`src/rtl/iir_filter_pkg.sv`:
```
// Shared widths, FSM state type and saturation helper for the IIR inverse filter.
package iir_filter_pkg;

  localparam int NB_DATA_IN_DEF  = 12;
  localparam int NB_DATA_OUT_DEF = 8;
  localparam int NB_ACC_DEF      = NB_DATA_IN_DEF + 4;
  localparam int SAT_COUNT_MAX   = 255;

  typedef enum logic [1:0] {
    ST_IDLE,
    ST_PRIME,
    ST_RUN
  } state_t;

  // Clamp a sign-extended accumulator value to the signed range of nb_out bits.
  // Works on a 32-bit carrier so one function serves any NB_ACC up to 32.
  function automatic logic signed [31:0] saturate(input logic signed [31:0] val,
                                                  input int nb_out);
    logic signed [31:0] hi;
    logic signed [31:0] lo;
    hi = (32'sd1 <<< (nb_out - 1)) - 32'sd1;
    lo = -(32'sd1 <<< (nb_out - 1));
    if (val > hi)      return hi;
    else if (val < lo) return lo;
    else               return val;
  endfunction

endpackage

```
`src/rtl/iir_sat_monitor.sv`:
```
// Sticky saturation flag plus an 8-bit event counter that holds at its max.
module iir_sat_monitor
  import iir_filter_pkg::*;
(
  input  logic       clk,
  input  logic       rst_n,
  input  logic       clear,
  input  logic       hit,
  output logic       sat,
  output logic [7:0] count
);

  // Flag latches on first hit; counter stops at SAT_COUNT_MAX instead of wrapping.
  always_ff @(posedge clk or negedge rst_n) begin
    if (!rst_n) begin
      sat   <= 1'b0;
      count <= 8'd0;
    end else if (clear) begin
      sat   <= 1'b0;
      count <= 8'd0;
    end else if (hit) begin
      sat <= 1'b1;
      if (count != 8'(SAT_COUNT_MAX)) count <= count + 8'd1;
    end
  end

endmodule

```
`src/rtl/iir_inverse_filter.sv`:
```
// Inverse of the 2nd-order IIR filter: FIR on the denominator, recursion on the
// numerator, saturated registered output behind a valid/ready handshake.
module iir_inverse_filter
  import iir_filter_pkg::*;
#(
  parameter int NB_DATA_IN  = NB_DATA_IN_DEF,
  parameter int NB_DATA_OUT = NB_DATA_OUT_DEF,
  parameter int NB_ACC      = NB_DATA_IN + 4,
  parameter int SKIP_PRIME  = 0
) (
  input  logic                          i_clock,
  input  logic                          i_reset_n,
  input  logic                          i_clear,
  input  logic signed [NB_DATA_IN-1:0]  i_data,
  input  logic                          i_valid,
  output logic                          o_ready,
  output logic signed [NB_DATA_OUT-1:0] o_data,
  output logic                          o_valid,
  input  logic                          i_ready,
  output logic                          o_sat,
  output logic [7:0]                    o_sat_count
);

  state_t state_q, state_d;

  logic signed [NB_DATA_IN-1:0]  y_d1, y_d2;
  logic signed [NB_DATA_OUT-1:0] x_d1, x_d2;

  logic signed [NB_ACC-1:0]      y_cur, y_h1, y_h2, x_h1, x_h2, v, x_sum;
  logic signed [31:0]            x_wide;
  logic signed [NB_DATA_OUT-1:0] x_sat;
  logic                          sat_hit, accept, take_in, load;

  assign o_ready = !o_valid || i_ready;
  assign accept  = i_valid && o_ready;
  // A clear in the same cycle drops the incoming sample entirely.
  assign take_in = accept && !i_clear;
  // Priming results are still computed (zero history) but hidden when SKIP_PRIME=1.
  assign load    = take_in && ((SKIP_PRIME == 0) || (state_q == ST_RUN));

  // Everything is widened to NB_ACC so neither sum can wrap.
  assign y_cur   = NB_ACC'(i_data);
  assign y_h1    = NB_ACC'(y_d1);
  assign y_h2    = NB_ACC'(y_d2);
  assign x_h1    = NB_ACC'(x_d1);
  assign x_h2    = NB_ACC'(x_d2);
  assign v       = y_cur - (y_h1 >>> 1) - (y_h2 >>> 1);
  assign x_sum   = v + x_h1 - x_h2;
  assign x_wide  = saturate(32'(x_sum), NB_DATA_OUT);
  assign x_sat   = NB_DATA_OUT'(x_wide);
  assign sat_hit = (x_wide != 32'(x_sum));

  // Sample history: only accepted samples shift in; x history keeps saturated values.
  always_ff @(posedge i_clock or negedge i_reset_n) begin
    if (!i_reset_n) begin
      y_d1 <= '0;
      y_d2 <= '0;
      x_d1 <= '0;
      x_d2 <= '0;
    end else if (i_clear) begin
      y_d1 <= '0;
      y_d2 <= '0;
      x_d1 <= '0;
      x_d2 <= '0;
    end else if (take_in) begin
      y_d1 <= i_data;
      y_d2 <= y_d1;
      x_d1 <= x_sat;
      x_d2 <= x_d1;
    end
  end

  // Output register: new result overwrites, otherwise drops valid when taken.
  always_ff @(posedge i_clock or negedge i_reset_n) begin
    if (!i_reset_n) begin
      o_valid <= 1'b0;
      o_data  <= '0;
    end else if (i_clear) begin
      o_valid <= 1'b0;
      o_data  <= '0;
    end else if (load) begin
      o_valid <= 1'b1;
      o_data  <= x_sat;
    end else if (i_ready) begin
      o_valid <= 1'b0;
    end
  end

  // Priming FSM state register.
  always_ff @(posedge i_clock or negedge i_reset_n) begin
    if (!i_reset_n) state_q <= ST_IDLE;
    else            state_q <= state_d;
  end

  // Priming FSM next state: count two accepted samples of history, then run.
  always_comb begin
    state_d = state_q;
    if (i_clear) begin
      state_d = ST_IDLE;
    end else if (accept) begin
      case (state_q)
        ST_IDLE:  state_d = ST_PRIME;
        ST_PRIME: state_d = ST_RUN;
        default:  state_d = ST_RUN;
      endcase
    end
  end

  iir_sat_monitor u_sat_monitor (
    .clk   (i_clock),
    .rst_n (i_reset_n),
    .clear (i_clear),
    .hit   (load && sat_hit),
    .sat   (o_sat),
    .count (o_sat_count)
  );

endmodule

```
`config.mk`:
```
export PLATFORM = asap7
export DESIGN_NAME = iir_inverse_filter
export DESIGN_NICKNAME = d
export VERILOG_FILES = /design/src/rtl/iir_filter_pkg.sv /design/src/rtl/iir_sat_monitor.sv /design/src/rtl/iir_inverse_filter.sv
export SDC_FILE = /design/constraint.sdc
export NUM_CORES = 1
export LEC_CHECK = 0
export BUFFER_PORTS_ARGS = -buffer_cell BUFx4_ASAP7_75t_R
export CAP_MARGIN = 20
export CELL_PAD_IN_SITES_DETAIL_PLACEMENT = 0
export CELL_PAD_IN_SITES_GLOBAL_PLACEMENT = 1
export CORE_ASPECT_RATIO = 0.8
export CORE_MARGIN = 1.2
export CORE_UTILIZATION = 53
export CORNER = BC
export DETAILED_ROUTE_END_ITERATION = 7
export PLACE_DENSITY = 0.9
export SKIP_LAST_GASP = 1
export SLEW_MARGIN = 40
export SYNTH_ARGS = -nofsm -noshare
export SYNTH_HDL_FRONTEND = slang
export SYNTH_HIERARCHICAL = 1
export SYNTH_MINIMUM_KEEP_SIZE = 0
export SYNTH_SLANG_ARGS = --single-unit
```
`constraint.sdc`:
```
# times in ps, capacitances in fF
create_clock -name i_clock -period 770 [get_ports i_clock]
set_input_delay 115.5 -clock i_clock [delete_from_list [all_inputs] [get_ports i_clock]]
set_output_delay 115.5 -clock i_clock [all_outputs]
set_load 1 [all_outputs]
```
==> qor.yml, run 1 <==
ant_nets: 0
port-buffer-count: 35
synth_area_leaders: "DFFASRHQNx1 36%, FAx1 13%, AO22x1 7.2%"
grt_max_degree: 49
ir_worst_vdd_mv: 4.36
cp_cell_sequence: "INVx1, FAx1, FAx1, INVx1, FAx1, XOR2x2, AND4x1, AOI221x1, OA221x2, XNOR2x1, OR5x1, AND3x1, OA211x2, XNOR2x2, AND2x4"
skew_ps: 3.18
multi_input_area_sq_um: 28.8
synth-main-ff-cell: "DFFASRHQNx1"
fill_cells: 493
finalSetupTns_ps: 0
cp_top_family: "adder cells"
grt_pass1_vias: 3089
min_period_over_period: 0.748
nNetsFinal: 480
grtUsagem4: 0.0134
cp-end-kind: "flop"
holdWs_ps: 41.7
die-area_sq_um: 149
dp_hpwl_um: 697
area_growth_pct: 15.0
gp_congestion: 0.580
critPathMaxStageDelay_ps: 76
cts_made_buffers: 5
initial_core_util: 0.559
core-area_sq_um: 91.3
syn_inst: 351
worst_ep_required_time_ps: 801
drive_gt1_frac: 0.288
cts_htree_levels: 2
worstMarginPinSlew_ps: 124
slowest_stage: "FAx1"
path_class: "flop to flop"
cts_sinks: 48
synthArstFlopShare: 1.00
drc: 0
cts_tree: "built"
hold_viol: 0
period_minus_slack_ps: 576
max_freq_mhz: 1740
yosys.area.top_type: "DFFASRHQNx1"
synth_common_cells: "77 x INVx1, 48 x DFFASRHQNx1, 32 x FAx1"
crit_buf_inv: 2
ys_types: 38
leakage_nw: 30.4
place_area_sq_um: 57.9
die-width_um: 13.4
grt_pass1_wl_um: 1470
grt_busiest_layer: "M2"
syn-mean-instance-area_sq_um: 0.145
dp_worst_setup_slack_ps: 198
n_antenna_cell: 0
seqCellArea_sq_um: 18.2
setup_viol: 0
final_util: 0.643
drtIter0Drc: 66
synth_seq_cells: 48
finalWirelength_um: 882
power_uw: 600
powerDensity_nw_per_um2: 10200
via_count: 3384
final_area_sq_um: 58.7
status: "finished, final reports clean"
ctsHoldBuffers: 0
ys_seq_area_frac: 0.356
crit_top_cell: "FAx1"
synthesis.yosys.warnings: 33
synth.top_cell.area_share: 0.356
clockRootBuffer: "BUFx4"
cts_resized: 0
grt-ovfl-total: 0
fin_cells: 493
hp-class: "flop to flop"
rsz0062_at_grt: "no"
setup_ws_ps: 194
avgRoutedWirePerCell_um: 1.79
rows: 31
synth.cell_area_sq_um: 51.1
path_clk_slew_ps: 21
die_height_um: 11.2
use_m3: 0.141
yosysMostFrequentCell: "INVx1"
start_kind: "flop"
cap_viol_max_count: 0
cts_setup_buffers: 0
via_per_inst: 6.86
drt_first_pass_iters: 3
cts.path.max_buffers: 2
slew_violations: 0
num_io_pins: 36
slew_headroom: 0.612
place_inst: 486
worst-path-max-fanout: 8
clock_latency_ps: 43
globalRoutem2Util: 0.190
grt_usage: 0.0735
arrival_ps: 607
[placed cells by master (no fill, tap or decap), types with 4 or more instances in the layout]
master	netlist	routed
DFFASRHQNx1	48	48
BUFx4	0	40
NOR2x1	6	6
OR2x2	9	9
AO21x1	7	7
XNOR2x2	12	12
OR3x1	6	6
FAx1	32	32
TIEHIx1	2	48
OA21x2	12	12
AO22x1	28	28
MAJx2	7	7
INVx1	77	77
OA211x2	8	8
AOI21x1	7	7
NAND2x1	14	14
AO221x2	4	4
AND3x1	10	10
XOR2x2	15	15
OAI22x1	8	8
AND2x2	6	6
[state kept, by name, summed over array words and instances (netlist names)]
name,cells
u_sat_monitor/count,8
y_d1,11
o_data,8
x_d2,8
u_sat_monitor/sat,1
o_valid,1
y_d2,11
[routing by layer]
layer / wire [um] / part of all wire / vias up
M3: 431 / 0.49 / 175
M1: - / - / 1204
M2: 363 / 0.41 / 1972
M5: 22 / 0.025 / 0
M4: 64 / 0.073 / 33
M6: 0 / 0 / 0
M7: 0 / 0 / -
[final timing paths]
path	startpoint	endpoint	slack (ps)	depth (start not counted)
worst max-delay path	x_d2[7]	u_sat_monitor/count[1]	194	15
worst min-delay path	o_data[7]	o_data[7]	42	1
worst max register to register	x_d2[7]	u_sat_monitor/count[1]	194	15
worst min register to register	o_data[7]	o_data[7]	42	1
max in group asynchronous	i_reset_n	u_sat_monitor/count[4]	659	1
min in group asynchronous	i_reset_n	y_d1[10]	83	1
[power by group]
| part | switching (mW) | leakage, nW | internal (mW) |
|---|---|---|---|
| Clock | 0.0309 | 0.614 | 0.0226 |
| Combinational | 0.221 | 24.8 | 0.241 |
| Sequential | 0.00821 | 4.96 | 0.0767 |
| Total | 0.260 | 30.4 | 0.340 |
[logic make-up after synthesis]
family                   after synthesis  synth area share
buffers and inverters                 86            0.0788
other                                  2           0.00171
adder cells (fa/ha/maj)               39             0.146
AND/OR/NAND/NOR                       63             0.115
AO/OA/AOI/OAI                         85             0.214
flip-flops                            48             0.356
XOR/XNOR                              28            0.0882
[final cells by class]
| type | count | area share |
|---|---|---|
| multi-input combinational | 215 | 0.490 |
| clock buffer | 6 | 0.0117 |
| tie | 48 | 0.0357 |
| timing repair buffer | 36 | 0.0633 |
| inverter | 77 | 0.0573 |
| clock inverter | 1 | 0.00174 |
| sequential | 48 | 0.310 |
| tap | 62 | 0.0308 |
(Power assumes the default switching activity.)
==> run 2, diff against run 1 <==
- CORE_UTILIZATION: 53 -> 49
- PLACE_DENSITY: 0.9 -> 0.84
- clock period: 770 -> 566 ps (I/O delays scaled with it)
==> qor.yml, run 2 (same netlist as run 1, synthesis figures left out) <==
status: "finished, final reports clean"
min_period_over_period: 0.949
drtIter0Drc: 61
avgRoutedWirePerCell_um: 1.80
die_height_um: 11.5
worst_ep_required_time_ps: 598
seqCellArea_sq_um: 18.2
core-area_sq_um: 101
rsz0062_at_grt: "no"
hold_viol: 0
final_util: 0.583
via_per_inst: 6.75
num_io_pins: 36
cts_htree_levels: 2
drt_first_pass_iters: 3
holdWs_ps: 40.7
grt_max_degree: 49
worst-path-max-fanout: 8
die-width_um: 13.8
multi_input_area_sq_um: 28.8
power_uw: 818
grt_pass1_vias: 3145
setup_viol: 0
finalWirelength_um: 898
reg_top3: "y_d1: 11 flops, y_d2: 11 flops"
slew_headroom: 0.610
gp_congestion: 0.545
drc: 0
area_growth_pct: 15.4
clockRootBuffer: "BUFx4"
start_kind: "flop"
port-buffer-count: 35
path_clk_slew_ps: 22
grt-ovfl-total: 0
leakage_nw: 30.4
n_antenna_cell: 0
grt_pass1_wl_um: 1500
grt_usage: 0.0706
initial_core_util: 0.505
via_count: 3367
die-area_sq_um: 159
dp_hpwl_um: 699
arrival_ps: 569
ant_nets: 0
skew_ps: 2.54
finalSetupTns_ps: 0
path_class: "flop to flop"
slew_violations: 0
worstMarginPinSlew_ps: 125
cp-end-kind: "flop"
hp-class: "flop to flop"
final_common_cell: "INVx1"
cts_made_buffers: 5
drive_gt1_frac: 0.293
cts_tree: "built"
cap_viol_max_count: 0
period_minus_slack_ps: 537
nNetsFinal: 481
ir_worst_vdd_mv: 4.35
cts_sinks: 48
r2r_slack_ps: 29
final_cell_mix: "76 x INVx1, 48 x DFFASRHQNx1, 48 x TIEHIx1"
powerDensity_nw_per_um2: 13900
clock_latency_ps: 44
cts.path.max_buffers: 2
rows: 33
max_freq_mhz: 1860
fill_cells: 545
run 2: per-layer routing:
layer / vias to the layer above / GRT usage / wire length [um]
M2: 1957 / 0.177 / 379
M3: 165 / 0.136 / 436
M5: 0 / 0.0166 / 26
M7: - / 0 / 0
M4: 38 / 0.0165 / 55
M6: 0 / 0 / 0
M1: 1207 / - / -
run 2: power breakdown:
| group | internal [mW] | switching [mW] | leakage, nW |
|---|---|---|---|
| clock network | 0.0250 | 0.0468 | 0.576 |
| registers | 0.104 | 0.0111 | 4.96 |
| logic | 0.330 | 0.301 | 24.9 |
| total | 0.460 | 0.359 | 30.4 |
run 2: timing repair:
action / CTS / global route
resized for setup: 0 / 1
hold buffers: 0 / 0
setup buffers: 0 / 0
endpoints found under the setup margin: 0 / 3
run 2: path summary, 6_finish.rpt:
| check | start | end | depth (start not counted) |
|---|---|---|---|
| worst max-delay path | x_d2[7] | u_sat_monitor/count[1] | 15 |
| worst min-delay path | o_data[7] | o_data[7] | 1 |
| worst max register to register | x_d2[7] | u_sat_monitor/count[1] | 15 |
| worst min register to register | o_data[7] | o_data[7] | 1 |
| max in group asynchronous | i_reset_n | o_data[7] | 1 |
| min in group asynchronous | i_reset_n | u_sat_monitor/count[4] | 1 |
run 2: metrics by stage:
| stage | cells | instance area (sq um) | worst slack (ps) |
|---|---|---|---|
| global placement | 490 | 58.0 | 24.4 |
| floorplan | 397 | 53.1 | 29.8 |
| global route | 499 | 58.9 | 7.12 |
| finish | 499 | 58.9 | 28.8 |
| CTS | 499 | 58.9 | 15.4 |
| detailed placement | 491 | 58.1 | 19.5 |
run 2: area by class of cell:
cell class / count / share of cell area
clock inverters: 3 / 0.00445
multi-input cells: 215 / 0.488
clock buffers: 5 / 0.00866
flip-flops and latches: 48 / 0.309
tie cells: 48 / 0.0356
inverters: 77 / 0.0574
repair buffers: 37 / 0.0646
well taps: 66 / 0.0327
run 2: worst max-delay path: stages (launching register included):
cell         delay, ps
DFFASRHQNx1         59
INVx2               22
FAx1                47
FAx1                37
INVx1               13
FAx1                55
XOR2x2              43
AND4x1              26
AOI221x1            25
OA221x2             35
XNOR2x1             16
OR5x1               39
AND3x1              25
OA211x2             40
XNOR2x2             24
AND2x4              13
==> run 3, diff against run 2 <==
- CORE_UTILIZATION: 49 -> 40
- PLACE_DENSITY: 0.84 -> 0.72
- REMOVE_ABC_BUFFERS: unset -> 1
==> qor.yml, run 3 (same netlist as run 1, synthesis figures left out) <==
status: "finished, final reports clean"
cap_viol_max_count: 0
avgRoutedWirePerCell_um: 1.75
ant_nets: 0
hp-class: "flop to flop"
finalSetupTns_ps: 0
place_area_sq_um: 58.3
die-area_sq_um: 188
final_common_cell: "INVx1"
critPathMaxStageDelay_ps: 80
die_height_um: 12.5
grt-ovfl-total: 0
ir_worst_vdd_mv: 4.66
num_io_pins: 36
cp_cell_sequence: "INVx2, FAx1, FAx1, INVx1, FAx1, XOR2x2, AND3x1, NAND2x1, OA221x2, XNOR2x1, OR5x1, AND3x1, OA211x2, XNOR2x2, AND2x4"
fin_cells: 505
start_kind: "flop"
drt_first_pass_iters: 3
final_area_sq_um: 59.5
cts_sinks: 48
rsz0062_at_grt: "no"
cts_setup_buffers: 0
core-area_sq_um: 122
clock_latency_ps: 45
drive_gt1_frac: 0.293
slew_violations: 0
slew_headroom: 0.605
clockRootBuffer: "BUFx4"
port-buffer-count: 35
r2r_slack_ps: 26
worstMarginPinSlew_ps: 127
p_sw_uw: 352
cts_tree: "built"
cts_made_buffers: 5
grt_max_degree: 49
grt_pass1_vias: 3028
final_cell_mix: "76 x INVx1, 48 x DFFASRHQNx1, 48 x TIEHIx1"
gp_congestion: 0.539
dp_hpwl_um: 683
hold_viol: 0
cp-end-kind: "flop"
n_antenna_cell: 0
finalWirelength_um: 886
rows: 36
initial_core_util: 0.418
powerDensity_nw_per_um2: 14100
leakage_nw: 30.8
p_comb_frac: 0.748
place_inst: 497
via_count: 3295
crit_top_cell: "FAx1"
worst-path-max-fanout: 5
ctsHoldBuffers: 0
min_period_over_period: 0.955
power.internal_uw: 488
drc: 0
slowest_stage: "FAx1"
period_minus_slack_ps: 540
arrival_ps: 571
cts_htree_levels: 2
via_per_inst: 6.52
worst_ep_required_time_ps: 597
skew_ps: 3.50
reg_top3: "y_d1: 11 flops, y_d2: 11 flops"
pwr-share-seq: 0.138
drtIter0Drc: 85
die-width_um: 15.0
area_growth_pct: 16.5
grt_pass1_wl_um: 1480
grt_usage: 0.0599
cts.path.max_buffers: 2
path_clk_slew_ps: 21
nNetsFinal: 481
swShare: 0.419
setup_viol: 0
pwr-share-clk: 0.114
max_freq_mhz: 1850
path_class: "flop to flop"
-- run 3: changes by cell type in the layout (fill, tap and decap cells not counted), sizes merged --
cell  before  now
BUF       42   45
INV       80   77
-- run 3: path summary, 6_finish.rpt --
kind	to	cells past startpoint	startpoint
max	u_sat_monitor/count[1]	15	x_d2[7]
min	o_data[7]	1	o_data[7]
max reg2reg	u_sat_monitor/count[1]	15	x_d2[7]
min reg2reg	o_data[7]	1	o_data[7]
max in group asynchronous	x_d2[0]	1	i_reset_n
min in group asynchronous	y_d2[4]	1	i_reset_n
-- run 3: per-stage QoR --
stage	util	hold WS (ps)	setup slack [ps]	power, mW
2_1_floorplan	-	39.4	29.5	0.676
5_1_grt	0.486	42.6	2.67	0.878
4_1_cts	0.486	41.2	15.4	0.845
3_5_place_dp	0.477	40.8	20.3	0.748
6_report	0.486	41.1	25.6	0.840
3_3_place_gp	0.476	40.8	24.4	0.747
-- run 3: critical path: cells and delay by family (launching register included) --
kind / cells / cell delay [ps]
AO/OA/AOI/OAI: 2 / 69
XOR/XNOR: 3 / 84
adder cells (fa/ha/maj): 3 / 163
buffers and inverters: 2 / 36
flip-flops: 1 / 58
AND/OR/NAND/NOR: 5 / 112
-- run 3: what timing repair did --
action                                 CTS  global route
resized for setup                        0             1
endpoints found under the hold margin    0             0
setup endpoints to repair                0             4
-- run 3: layout make-up --
| cell class | count | area (sq um) |
|---|---|---|
| repair buffers | 37 | 3.81 |
| fillers | 629 | 62.8 |
| flip-flops and latches | 48 | 18.2 |
| multi-input cells | 215 | 28.8 |
| well taps | 72 | 2.10 |
| tie cells | 48 | 2.10 |
| clock buffers | 8 | 1.15 |
| inverters | 77 | 3.38 |
-- run 3: per-layer routing --
layer,global-route usage,share of wire,vias up,wire length (um)
M3,0.106,0.44,134,386
M5,0.0129,0.027,0,24
M2,0.157,0.47,1923,418
M6,0,0,0,0
M4,0.0183,0.063,30,56
M7,0,0,-,0
M1,-,-,1208,-
-- run 3: power by group through the flow --
stage | clock, mW | sequential (mW) | combinational (mW)
2_1_floorplan | 0 | 0.117 | 0.559
3_3_place_gp | 0 | 0.118 | 0.628
3_5_place_dp | 0 | 0.118 | 0.629
4_1_cts | 0.0972 | 0.116 | 0.632
5_1_grt | 0.100 | 0.117 | 0.661
6_report | 0.0958 | 0.116 | 0.628
